===== config.mk =====
export PLATFORM = ihp-sg13g2
export DESIGN_NAME = z80_mem_wr16_seq
export DESIGN_NICKNAME = d
export VERILOG_FILES = /design/src/rtl/z80_mem_wr16_seq.sv
export SDC_FILE = /design/constraint.sdc
export NUM_CORES = 1
export LEC_CHECK = 0
export BUFFER_PORTS_ARGS = -buffer_cell sg13g2_buf_4
export CAP_MARGIN = 20
export CORE_ASPECT_RATIO = 2
export CORE_MARGIN = 17
export CORE_UTILIZATION = 45
export DETAILED_ROUTE_END_ITERATION = 7
export GPL_TIMING_DRIVEN = 0
export PLACE_DENSITY = 0.75
export SYNTH_ARGS = -nofsm -noshare
export SYNTH_HDL_FRONTEND = slang
export SYNTH_SLANG_ARGS = --single-unit

===== constraint.sdc =====
create_clock -name clk -period 3.9 [get_ports clk]
set_clock_uncertainty 0.15 [all_clocks]
set_input_delay 0.195 -clock clk [delete_from_list [all_inputs] [get_ports clk]]
set_output_delay 0.195 -clock clk [all_outputs]
set_load 0.02 [all_outputs]

===== src/rtl/z80_mem_wr16_seq.sv =====
// Z80-style 16-bit memory store sequencer.
// Runs one T1/T2/Tw/T3 write cycle per byte: the low byte goes to nn and,
// in word mode, the high byte goes to nn+1. It reports completion, or an
// abort on a wait timeout, with a one-cycle done pulse.
module z80_mem_wr16_seq #(
    parameter int TIMEOUT = 16                 // max consecutive Tw per byte, 1..255
) (
    input  logic        clk,
    input  logic        reset_n,
    input  logic        req_valid,
    output logic        req_ready,
    input  logic [15:0] req_addr,
    input  logic [15:0] req_data,
    input  logic        req_word,
    output logic [15:0] bus_addr,
    output logic [7:0]  bus_dout,
    output logic        bus_mreq_n,
    output logic        bus_wr_n,
    input  logic        bus_wait_n,
    output logic        done,
    output logic        done_err,
    output logic [1:0]  bytes_written
);

    typedef enum logic [2:0] {
        S_IDLE,
        S_T1,
        S_T2,
        S_TW,
        S_T3
    } state_t;

    localparam logic [7:0] TIMEOUT_CNT = 8'(TIMEOUT);

    state_t      state;
    state_t      state_nxt;
    logic [15:0] lat_addr;
    logic [15:0] lat_data;
    logic        lat_word;
    logic        byte_idx;
    logic [7:0]  wait_cnt;
    logic        accept;
    logic        timeout_hit;
    logic        more_bytes;

    assign accept      = req_valid && req_ready;
    assign timeout_hit = (state == S_TW) && !bus_wait_n && (wait_cnt >= TIMEOUT_CNT);
    assign more_bytes  = !byte_idx && lat_word;

    // State register.
    // NOTE: sequential state uses non-blocking assignments so every register
    // samples pre-edge values; blocking here would create ordering races.
    always_ff @(posedge clk) begin
        if (!reset_n) begin
            state <= S_IDLE;
        end else begin
            state <= state_nxt;
        end
    end

    // Next-state logic for the bus-cycle sequence.
    // NOTE: the default assignment first keeps this block free of inferred
    // latches even when a branch below leaves state_nxt untouched.
    always_comb begin
        state_nxt = state;
        case (state)
            S_IDLE: if (accept) state_nxt = S_T1;
            S_T1:   state_nxt = S_T2;
            S_T2:   state_nxt = bus_wait_n ? S_T3 : S_TW;
            S_TW: begin
                if (bus_wait_n) begin
                    state_nxt = S_T3;
                end else if (timeout_hit) begin
                    state_nxt = S_IDLE;
                end
            end
            S_T3:   state_nxt = more_bytes ? S_T1 : S_IDLE;
            default: state_nxt = S_IDLE;
        endcase
    end

    // Strobes and handshake decoded from the current state.
    always_comb begin
        bus_mreq_n = 1'b1;
        bus_wr_n   = 1'b1;
        if (state == S_T2 || state == S_TW) begin
            bus_mreq_n = 1'b0;
            bus_wr_n   = 1'b0;
        end
        req_ready = (state == S_IDLE) && reset_n;
    end

    // Request latch, bus address/data, wait counter and completion status.
    always_ff @(posedge clk) begin
        if (!reset_n) begin
            lat_addr      <= 16'h0000;
            lat_data      <= 16'h0000;
            lat_word      <= 1'b0;
            byte_idx      <= 1'b0;
            wait_cnt      <= 8'd0;
            bus_addr      <= 16'h0000;
            bus_dout      <= 8'h00;
            done          <= 1'b0;
            done_err      <= 1'b0;
            bytes_written <= 2'd0;
        end else begin
            done <= 1'b0;
            case (state)
                S_IDLE: begin
                    if (accept) begin
                        lat_addr <= req_addr;
                        lat_data <= req_data;
                        lat_word <= req_word;
                        byte_idx <= 1'b0;
                        bus_addr <= req_addr;
                        bus_dout <= req_data[7:0];
                    end
                end
                S_T2: begin
                    if (!bus_wait_n) wait_cnt <= 8'd1;
                end
                S_TW: begin
                    if (timeout_hit) begin
                        done          <= 1'b1;
                        done_err      <= 1'b1;
                        bytes_written <= {1'b0, byte_idx};
                    end else if (!bus_wait_n) begin
                        wait_cnt <= wait_cnt + 8'd1;
                    end
                end
                S_T3: begin
                    if (more_bytes) begin
                        byte_idx <= 1'b1;
                        bus_addr <= lat_addr + 16'd1;   // wraps mod 2^16
                        bus_dout <= lat_data[15:8];
                    end else begin
                        done          <= 1'b1;
                        done_err      <= 1'b0;
                        bytes_written <= byte_idx ? 2'd2 : 2'd1;
                    end
                end
                default: ;
            endcase
        end
    end

endmodule

==> impl_metrics.toml, run 1 <==
[power]
p_leak_nw = 334.2
peakVddDrop_mv = 1.998
power_mw = 2.127
powerDensity_nw_per_um2 = 248.0

[clocking]
htree_levels = 4
cts_root_buf = "buf_8"
clock_latency_ps = 290
cts_buffers = 17
cts_setup_buffers = 0
cts.sinks = 65
clk_pin_slew_ps = 30
postCtsHoldBufs = 5
clockBufferDepth = 2
cts_resized = 0
cts_tree = "built"

[detailed_routing]
drcViolationCount = 0
drt_iter0_drc = 219
wl_metal2_um = 8162
routed_via_density = 5.553
drtAntennaViolNets = 0
first_pass_iters = 4
metal4_length_um = 547
routed_wl_um = 13380
wl_metal3_um = 4666
vias = 2960
wl_per_cell_um = 25.10

[floorplanning]
core_area_um2 = 12950
die_h_um = 198.2
fp.dieW_um = 116.1
tapCellCount = 0
num_rows = 42
io_pins = 68
die_area_um2 = 23020
initial_core_util_pct = 46.85

[placed_design]
port_buffers = 66
dp_hpwl_um = 10710
placed_area_um2 = 7615
gp_congestion = 0.4930

[timing]
rsz0062_at_grt = "false"
fmax_mhz = 525.4
min_period_ps = 1903
fin_crit_sh_pct = 48.80
slew_violations = 0
holdWs_ps = 16.60
finalHoldViolCount = 0
worst_slew_pin_slew_ps = 308.7
relSlewSlack_pct = 87.69
setup_viol = 0
fin_tns_setup_ps = 0
drv_fanout = 1

[final_layout]
finalNetCount = 557
num_antenna_cells = 0
layout-drive-gt1-share_pct = 17.07
final_cell_area_um2 = 8577
synthToLayoutAreaGrowth_pct = 41.32
finish.utilization_pct = 66.20

[logic_synthesis]
yosysMostFrequentCell = "dfrbpq_1"
synthDominantCellAreaShare_pct = 52.47
synthFlopType = "dfrbpq_1"
synth-seq-cells = 65
synth_simple_gate_area_share_pct = 21.41
avgSynthCellArea_um2 = 17.54
yosysTopAreaCell = "dfrbpq_1"
synth_common_cells = "dfrbpq_1, nor2_1, mux2_1"
synth_area_leaders = "dfrbpq_1, mux2_1, nor2_1, and2_1, o21ai_1"
synth_area_um2 = 6069
syn_inst = 346
synth_comb_area_leader = "simple AND/OR/NAND/NOR gates"
ys_warn_count = 1
seq_area_frac_synth_pct = 52.47
synth.area.mux_share_pct = 10.49
synth_cell_types = 30
synth_compound_area_share_pct = 8.131
yosys.area_share.xor_xnor_pct = 4.066

[grt]
grt_usage_pct = 8.425
antenna_found_initial = 0
grt_first_pass_wirelength_um = 20770
grt_start_max_net_pins = 17
gr-total-overflow = 0
grt_pass1_vias = 2983

[worst_setup_path]
crit_arrival_ps = 1900
cp-end-kind = "register"
crit_required_ps = 3900
critPathLaunchType = "register"
cp_max_fo = 8
path_class = "register to register"

[outcome]
status = "complete, but fails checks"
violations = "fanout limit"

[job]
max_cap_violations = 0

[hold_path]
hp-class = "input pin to register"
path summary, 6_finish.rpt:
kind                                    from           end  slack (ps)  depth (start not counted)
worst max-delay path                state[2]   bus_addr[3]        2000                         10
worst min-delay path            req_data[13]  lat_data[13]          20                          3
worst max register to register      state[2]   bus_addr[3]        2000                         10
worst min register to register   wait_cnt[5]   wait_cnt[5]         120                          1
sequential cells by signal (all words and copies together), names as in the netlist:
register and count:
bus_addr 16, bus_dout 8, byte_idx 1, bytes_written 2, done 1, done_err 1, lat_addr 16, lat_data 8
lat_word 1, state 3, wait_cnt 8
critical path, cell delays in order, from the launching register on:
cell and delay [ps]:
dfrbpq_1 180, buf_2 100, buf_1 190, nand3b_1 140, a21o_1 120, buf_2 90
buf_1 180, buf_1 170, buf_1 230, nand3_1 130, o21ai_1 70
power by group:
part / internal [mW] / total, mW / switching (mW)
clock: 0.624 / 0.871 / 0.247
combinational: 0.130 / 0.252 / 0.121
sequential: 0.974 / 1.00 / 0.0296
metrics by stage:
stage	instances	setup WS (ps)
after floorplan	410	2580
after global placement	476	2399
after detailed placement	493	2010
after CTS	530	1997
after global routing	533	1824
final	533	1997
cell usage in the layout (no fill, tap or decap), types with 2 or more instances in the layout:
cell	count
nand2_1	21
buf_16	16
nor3_1	15
dlygate4sd3_1	8
nand4_1	5
nor4_1	3
buf_4	66
dfrbpq_1	65
nand3b_1	2
and3_1	2
inv_1	24
a21oi_1	13
nand2b_1	5
xor2_1	9
a221oi_1	3
tiehi	65
nand3_1	18
mux2_1	34
a21o_1	7
nor2_1	40
buf_2	4
o21ai_1	24
buf_1	33
and2_1	29
xnor2_1	8
or2_1	6
kinds of logic after synthesis:
group	Yosys count
buffers and inverters	29
AOI/OAI and AO/OA	49
DFF	65
xor gates and xnor gates	17
muxes	35
other	1
and+or+nand+nor	150
area by class of cell:
| type | count | area [um^2] |
|---|---|---|
| Tie cell | 65 | 471.7 |
| Fill cell | 649 | 4378 |
| Buffer | 20 | 152.4 |
| Timing Repair Buffer | 91 | 1212 |
| Clock buffer | 17 | 749.3 |
| Clock inverter | 15 | 81.65 |
| Inverter | 9 | 48.99 |
| Sequential cell | 65 | 3184 |
| Multi-Input combinational cell | 251 | 2676 |
layer usage:
metal	global-route usage [%]	part of all wire (%)	vias to the layer above
Metal2	25.75	61	1326
Metal5	0	0	-
Metal3	10.08	35	96
Metal1	-	-	1538
Metal4	0.1251	4.1	0
Note: power is estimated with default switching activity, not from simulation.
==> run 2: changes to the inputs <==
- clock period: 3.9 -> 1.8 ns (I/O delays scaled with it)
==> run 2 against run 1 <==
The flow still finishes with violations (fanout limit). Global-route usage increased by 0.36 points. Hold slack gained 6.0 ps. Cell count rose by 5.1%. Setup slack got worse by 1900 ps. Sequential share of layout area fell by 1.9 points. Non-clock buffer count rose by 27. Largest power group unchanged.
==> impl_metrics.toml, run 2 (synthesized netlist as in run 1, its figures left out) <==
[floorplanning]
io_pins = 68
die_h_um = 198.2
fp.dieW_um = 116.1
tapCellCount = 0
core_area_um2 = 12950
die_area_um2 = 23020
num_rows = 42
initial_core_util_pct = 46.85

[timing]
holdWs_ps = 22.59
finalHoldViolCount = 0
relSlewSlack_pct = 87.61
slew_violations = 0
drv_fanout = 1
fmax_mhz = 604.5
min_period_ps = 1654
fin_tns_setup_ps = 0
worst_slew_pin_slew_ps = 310.7
setup_viol = 0
rsz0062_at_grt = "false"
fin_crit_sh_pct = 91.90

[worst_setup_path]
rr_endpoint = "lat_data[14]"
crit_arrival_ps = 1680
cpPeakStageDelay_ps = 220
worstSetupEndpoint = "lat_data[14]"
reg2reg_slack_ps = 150
cp-end-kind = "register"
crit_required_ps = 1820
crit_path_frequent_cell = "buf_1"
cp-startpoint = "state[0]"
path_class = "register to register"
cp_max_fo = 8
reg2reg_from = "state[0]"
crit_path_top_delay_cell = "dfrbpq_1"
path_cells = "nor2_1 > nand3_1 > buf_1 > buf_2 > buf_1 > mux2_1 > and2_1"
critPathLaunchType = "register"
rr_worst_depth = 7

[final_layout]
finish.utilization_pct = 69.73
finalNetCount = 584
final_cell_mix = "buf_4, dfrbpq_1, tiehi, nor2_1, dlygate4sd3_1"
synthToLayoutAreaGrowth_pct = 48.85
final_common_cell = "buf_4"
num_antenna_cells = 0
layout-drive-gt1-share_pct = 17.32
top_regs = "bus_addr x16, lat_addr x16"
instances_no_fill = 560

[placed_design]
gp_congestion = 0.4930
port_buffers = 66
dp_hpwl_um = 10710
placed_cells = 493

[detailed_routing]
drtAntennaViolNets = 0
routed_wl_um = 13950
metal4_length_um = 943
topRoutingLayerUsed = "Metal4"
routed_via_density = 5.521
drt_iter0_drc = 216
vias = 3092
drcViolationCount = 0
wl_metal2_um = 8220
first_pass_iters = 4
wl_metal3_um = 4786
wl_per_cell_um = 24.91

[grt]
grt_first_pass_wirelength_um = 21790
antenna_found_initial = 0
grt_start_max_net_pins = 17
grt_pass1_vias = 3135
gr-total-overflow = 0
grt_usage_pct = 8.784

[clocking]
cts_tree = "built"
cts.sinks = 65
htree_levels = 4
cts_root_buf = "buf_8"
clk_pin_slew_ps = 30
clock_latency_ps = 290
cts_buffers = 17
clockBufferDepth = 2

[job]
max_cap_violations = 0

[power]
peakVddDrop_mv = 4.634
powerDensity_nw_per_um2 = 515.3
p_leak_nw = 316.3

[outcome]
violations = "fanout limit"
status = "complete, but fails checks"

[hold_path]
hp-class = "input pin to register"
run 2: cell types whose count changed in the layout (fill, tap and decap cells not counted), sizes merged:
| cell | before | now |
|---|---|---|
| dlygate4sd3 | 8 | 35 |
run 2: per-layer routing:
metal   global-route usage, %  up-vias
Metal1                      -     1590
Metal2                  27.23     1375
Metal3                  10.33      127
Metal4                      0        0
Metal5                      0        -
run 2: per-stage QoR:
stage	power (mW)	worst slack (ps)	area, um^2
2_1_floorplan	2.499	480.4	6534
3_3_place_gp	2.689	299.2	7492
3_5_place_dp	2.722	-89.85	7615
4_1_cts	4.674	51.99	9025
5_1_grt	4.802	16.07	9034
6_report	4.655	145.9	9034
run 2: critical path, delay by kind of cell (launching register included):
family / cells / cell delay (ps)
mux: 1 / 190
buf+inv: 3 / 540
flops: 1 / 220
simple gates: 3 / 440
run 2: repair_timing:
item / in CTS / in global routing
endpoints found under the hold margin: 55 / 0
hold buffers: 35 / 0
resized for setup: 4 / 3
endpoints found under the setup margin: 16 / 12
setup buffers: 0 / 0
run 2: worst min-delay path by stage:
| stage | endpoint | cells past startpoint | slack, ps | from |
|---|---|---|---|---|
| after CTS | bus_addr[5] | 4 | 3 | reset_n |
| after floorplan | state[2] | 1 | 30 | bus_wait_n |
| final | bus_addr[5] | 4 | 20 | reset_n |
| after detailed placement | wait_cnt[5] | 1 | 120 | wait_cnt[5] |
| after global routing | bus_addr[8] | 4 | 30 | reset_n |
| after global placement | wait_cnt[7] | 1 | 110 | wait_cnt[7] |
run 2: final cells by class:
type                            instances  area [um^2]
Tie cell                               65        471.7
Inverter                                9        48.99
Timing Repair Buffer                  118         1669
Multi-Input combinational cell        251         2676
Buffer                                 20        152.4
Fill cell                             611         3921
Clock buffer                           17        749.3
Sequential cell                        65         3184
Clock inverter                         15        81.65
run 2: where the power goes:
part | total, mW | switching [mW] | internal, mW
registers | 2.17 | 0.0635 | 2.11
logic | 0.592 | 0.274 | 0.318
clock network | 1.89 | 0.536 | 1.35
==> run 3: changes to the inputs <==
- ABC_AREA: not set -> 1
- CORE_UTILIZATION: 45 -> 35
- PLACE_DENSITY: 0.75 -> 0.62
==> run 3 against run 2 <==
The flow still finishes with violations (fanout limit). Clock-buffer cell count is the same. Critical path depth rose by 5. Cell count up 6.6%. Fmax is 1.7% lower. Routed wire length increased by 1.9%. Combinational power rose by 110%.
==> impl_metrics.toml, run 3 <==
[timing]
fmax_mhz = 594.5
finalHoldViolCount = 0
relSlewSlack_pct = 90.77
holdWs_ps = 58.83
fin_crit_sh_pct = 93.44
fin_tns_setup_ps = 0
drv_fanout = 1
setup_viol = 0
rsz0062_at_grt = "false"
worst_slew_pin_slew_ps = 231.5
min_period_ps = 1682
slew_violations = 0

[hold_path]
hold_depth = 5
hp-class = "input pin to register"
hold_path.startpoint = "req_valid"
hold_path_end = "lat_addr[2]"

[final_layout]
finish.utilization_pct = 55.21
final_common_cell = "buf_4"
synthToLayoutAreaGrowth_pct = 53.74
num-fill-cells = 888
finalNetCount = 621
instances_no_fill = 597
layout-drive-gt1-share_pct = 15.91
top_regs = "bus_addr x16, lat_addr x16"
final_cell_mix = "buf_4, a21oi_1, tiehi, dfrbpq_1, inv_1"
num_antenna_cells = 0

[logic_synthesis]
syn_inst = 367
yosysTopAreaCell = "dfrbpq_1"
seq_area_frac_synth_pct = 55.61
synth_common_cells = "a21oi_1, dfrbpq_1, o21ai_1"
synthFlopType = "dfrbpq_1"
synth-seq-cells = 65
yosysMostFrequentCell = "a21oi_1"
synth_area_um2 = 5726
synthDominantCellAreaShare_pct = 55.61
synth_cell_types = 26
avgSynthCellArea_um2 = 15.60
ys_warn_count = 1
synth_area_leaders = "dfrbpq_1, a21oi_1, o21ai_1, nand3_1, inv_1"

[clocking]
clockBufferDepth = 2
cts.sinks = 65
clk_pin_slew_ps = 30
cts_tree = "built"
cts_root_buf = "buf_8"
cts_buffers = 17
htree_levels = 4
clock_latency_ps = 290

[floorplanning]
die_area_um2 = 26740
io_pins = 68
die_h_um = 214.9
fp.dieW_um = 124.4
core_area_um2 = 15950
num_rows = 47
initial_core_util_pct = 35.91
tapCellCount = 0

[detailed_routing]
wl_per_cell_um = 23.82
routed_via_density = 5.281
drtAntennaViolNets = 0
first_pass_iters = 4
drt_iter0_drc = 136
vias = 3153
routed_wl_um = 14220
drcViolationCount = 0

[job]
max_cap_violations = 0

[worst_setup_path]
path_buf_inv = 5
path_class = "register to register"
crit_family = "simple AND/OR/NAND/NOR gates"
reg2reg_slack_ps = 120
crit_path_frequent_cell = "buf_1"
crit_path_top_delay_cell = "dfrbpq_2"
reg2reg_from = "lat_addr[0]"
crit_required_ps = 1820
cpPeakStageDelay_ps = 210
cp-startpoint = "lat_addr[0]"
cp-end-kind = "register"
path_cells = "nand2_2 > nor3_2 > nand4_1 > nor3_2 > nand4_1 > buf_1 > buf_1 > buf_1 > buf_1 > buf_1 > nand3_1 > a21oi_1"
rr_worst_depth = 12
crit_arrival_ps = 1700
critPathLaunchType = "register"
rr_endpoint = "bus_addr[11]"
cp_max_fo = 4

[outcome]
status = "complete, but fails checks"
violations = "fanout limit"

[grt]
grt_pass1_vias = 3150
antenna_found_initial = 0
grt_first_pass_wirelength_um = 21510
gr-total-overflow = 0
grt_start_max_net_pins = 17
grt_usage_pct = 7.687

[placed_design]
port_buffers = 66
gp_congestion = 0.4773
placed_cells = 518
dp_hpwl_um = 11270

[power]
p_leak_nw = 510.0
peakVddDrop_mv = 4.143
powerDensity_nw_per_um2 = 644.8
-- run 3: cell types whose count changed in the layout (fill, tap and decap cells not counted), moves of 8 or more --
| cell | delta |
|---|---|
| nor2_1 | -17 |
| nand3_1 | +13 |
| xor2_1 | -8 |
| a21oi_1 | +53 |
| o21ai_1 | +27 |
| and2_1 | -28 |
| buf_2 | -8 |
| nor3_1 | -9 |
| mux2_1 | -34 |
| inv_1 | +38 |
| buf_1 | +23 |
-- run 3: kinds of logic after synthesis --
group                  after synthesis  synth area share (%)
AND/OR/NAND/NOR                    108                 16.29
AO/OA/AOI/OAI                      121                 19.42
flip-flops                          65                 55.61
XOR/XNOR                             2                0.5070
other                                1                0.1267
buffers and inverters               70                 8.048
-- run 3: how the worst max path moves through the flow --
stage,endpoint,depth (start not counted)
2_1_floorplan,bus_addr[15],11
3_3_place_gp,bus_addr[15],10
6_report,bus_addr[11],12
3_5_place_dp,bus_addr[15],11
5_1_grt,bus_addr[14],9
4_1_cts,bus_addr[15],10
-- run 3: routing by layer --
metal	GRT usage, %	vias to the layer above	wire (um)
Metal5	0	-	0
Metal2	22.23	1383	8065
Metal3	9.854	93	5131
Metal1	-	1677	-
Metal4	0.4503	0	1025
-- run 3: cell type report --
| class | instances | area (um^2) | area share, % |
|---|---|---|---|
| Clock buffer | 17 | 749.3 | 8.512 |
| Multi-Input combinational cell | 231 | 2074 | 23.56 |
| Clock inverter | 15 | 81.65 | 0.9275 |
| Tie cell | 65 | 471.7 | 5.359 |
| Timing Repair Buffer | 134 | 1780 | 20.22 |
| Sequential cell | 65 | 3186 | 36.19 |
| Buffer | 23 | 205.0 | 2.329 |
| Inverter | 47 | 255.8 | 2.906 |
-- run 3: tightest hold or removal path, stage by stage --
cell	delay [ps]
buf_4	60
nand2_1	30
buf_1	110
o21ai_1	80
a21oi_1	60
-- run 3: where the power goes --
group / internal [mW] / switching (mW)
Clock: 1.35 / 0.545
Combinational: 0.530 / 0.702
Sequential: 2.42 / 0.128
-- run 3: stage by stage --
stage	setup WS (ps)	cell area, um^2	total power [mW]
after detailed placement	-174.1	7301	3.748
after CTS	31.54	8800	5.723
after global placement	-122.7	7149	3.658
after global routing	5.019	8803	5.903
after floorplan	186.8	6191	3.138
final	118.0	8803	5.676
-- run 3: timing repair --
item,4_1_cts,5_1_grt
setup buffers,11,0
pin swaps,6,4
hold buffers,36,0
setup endpoints to repair,4,9
resized for setup,0,2
endpoints found under the hold margin,52,0
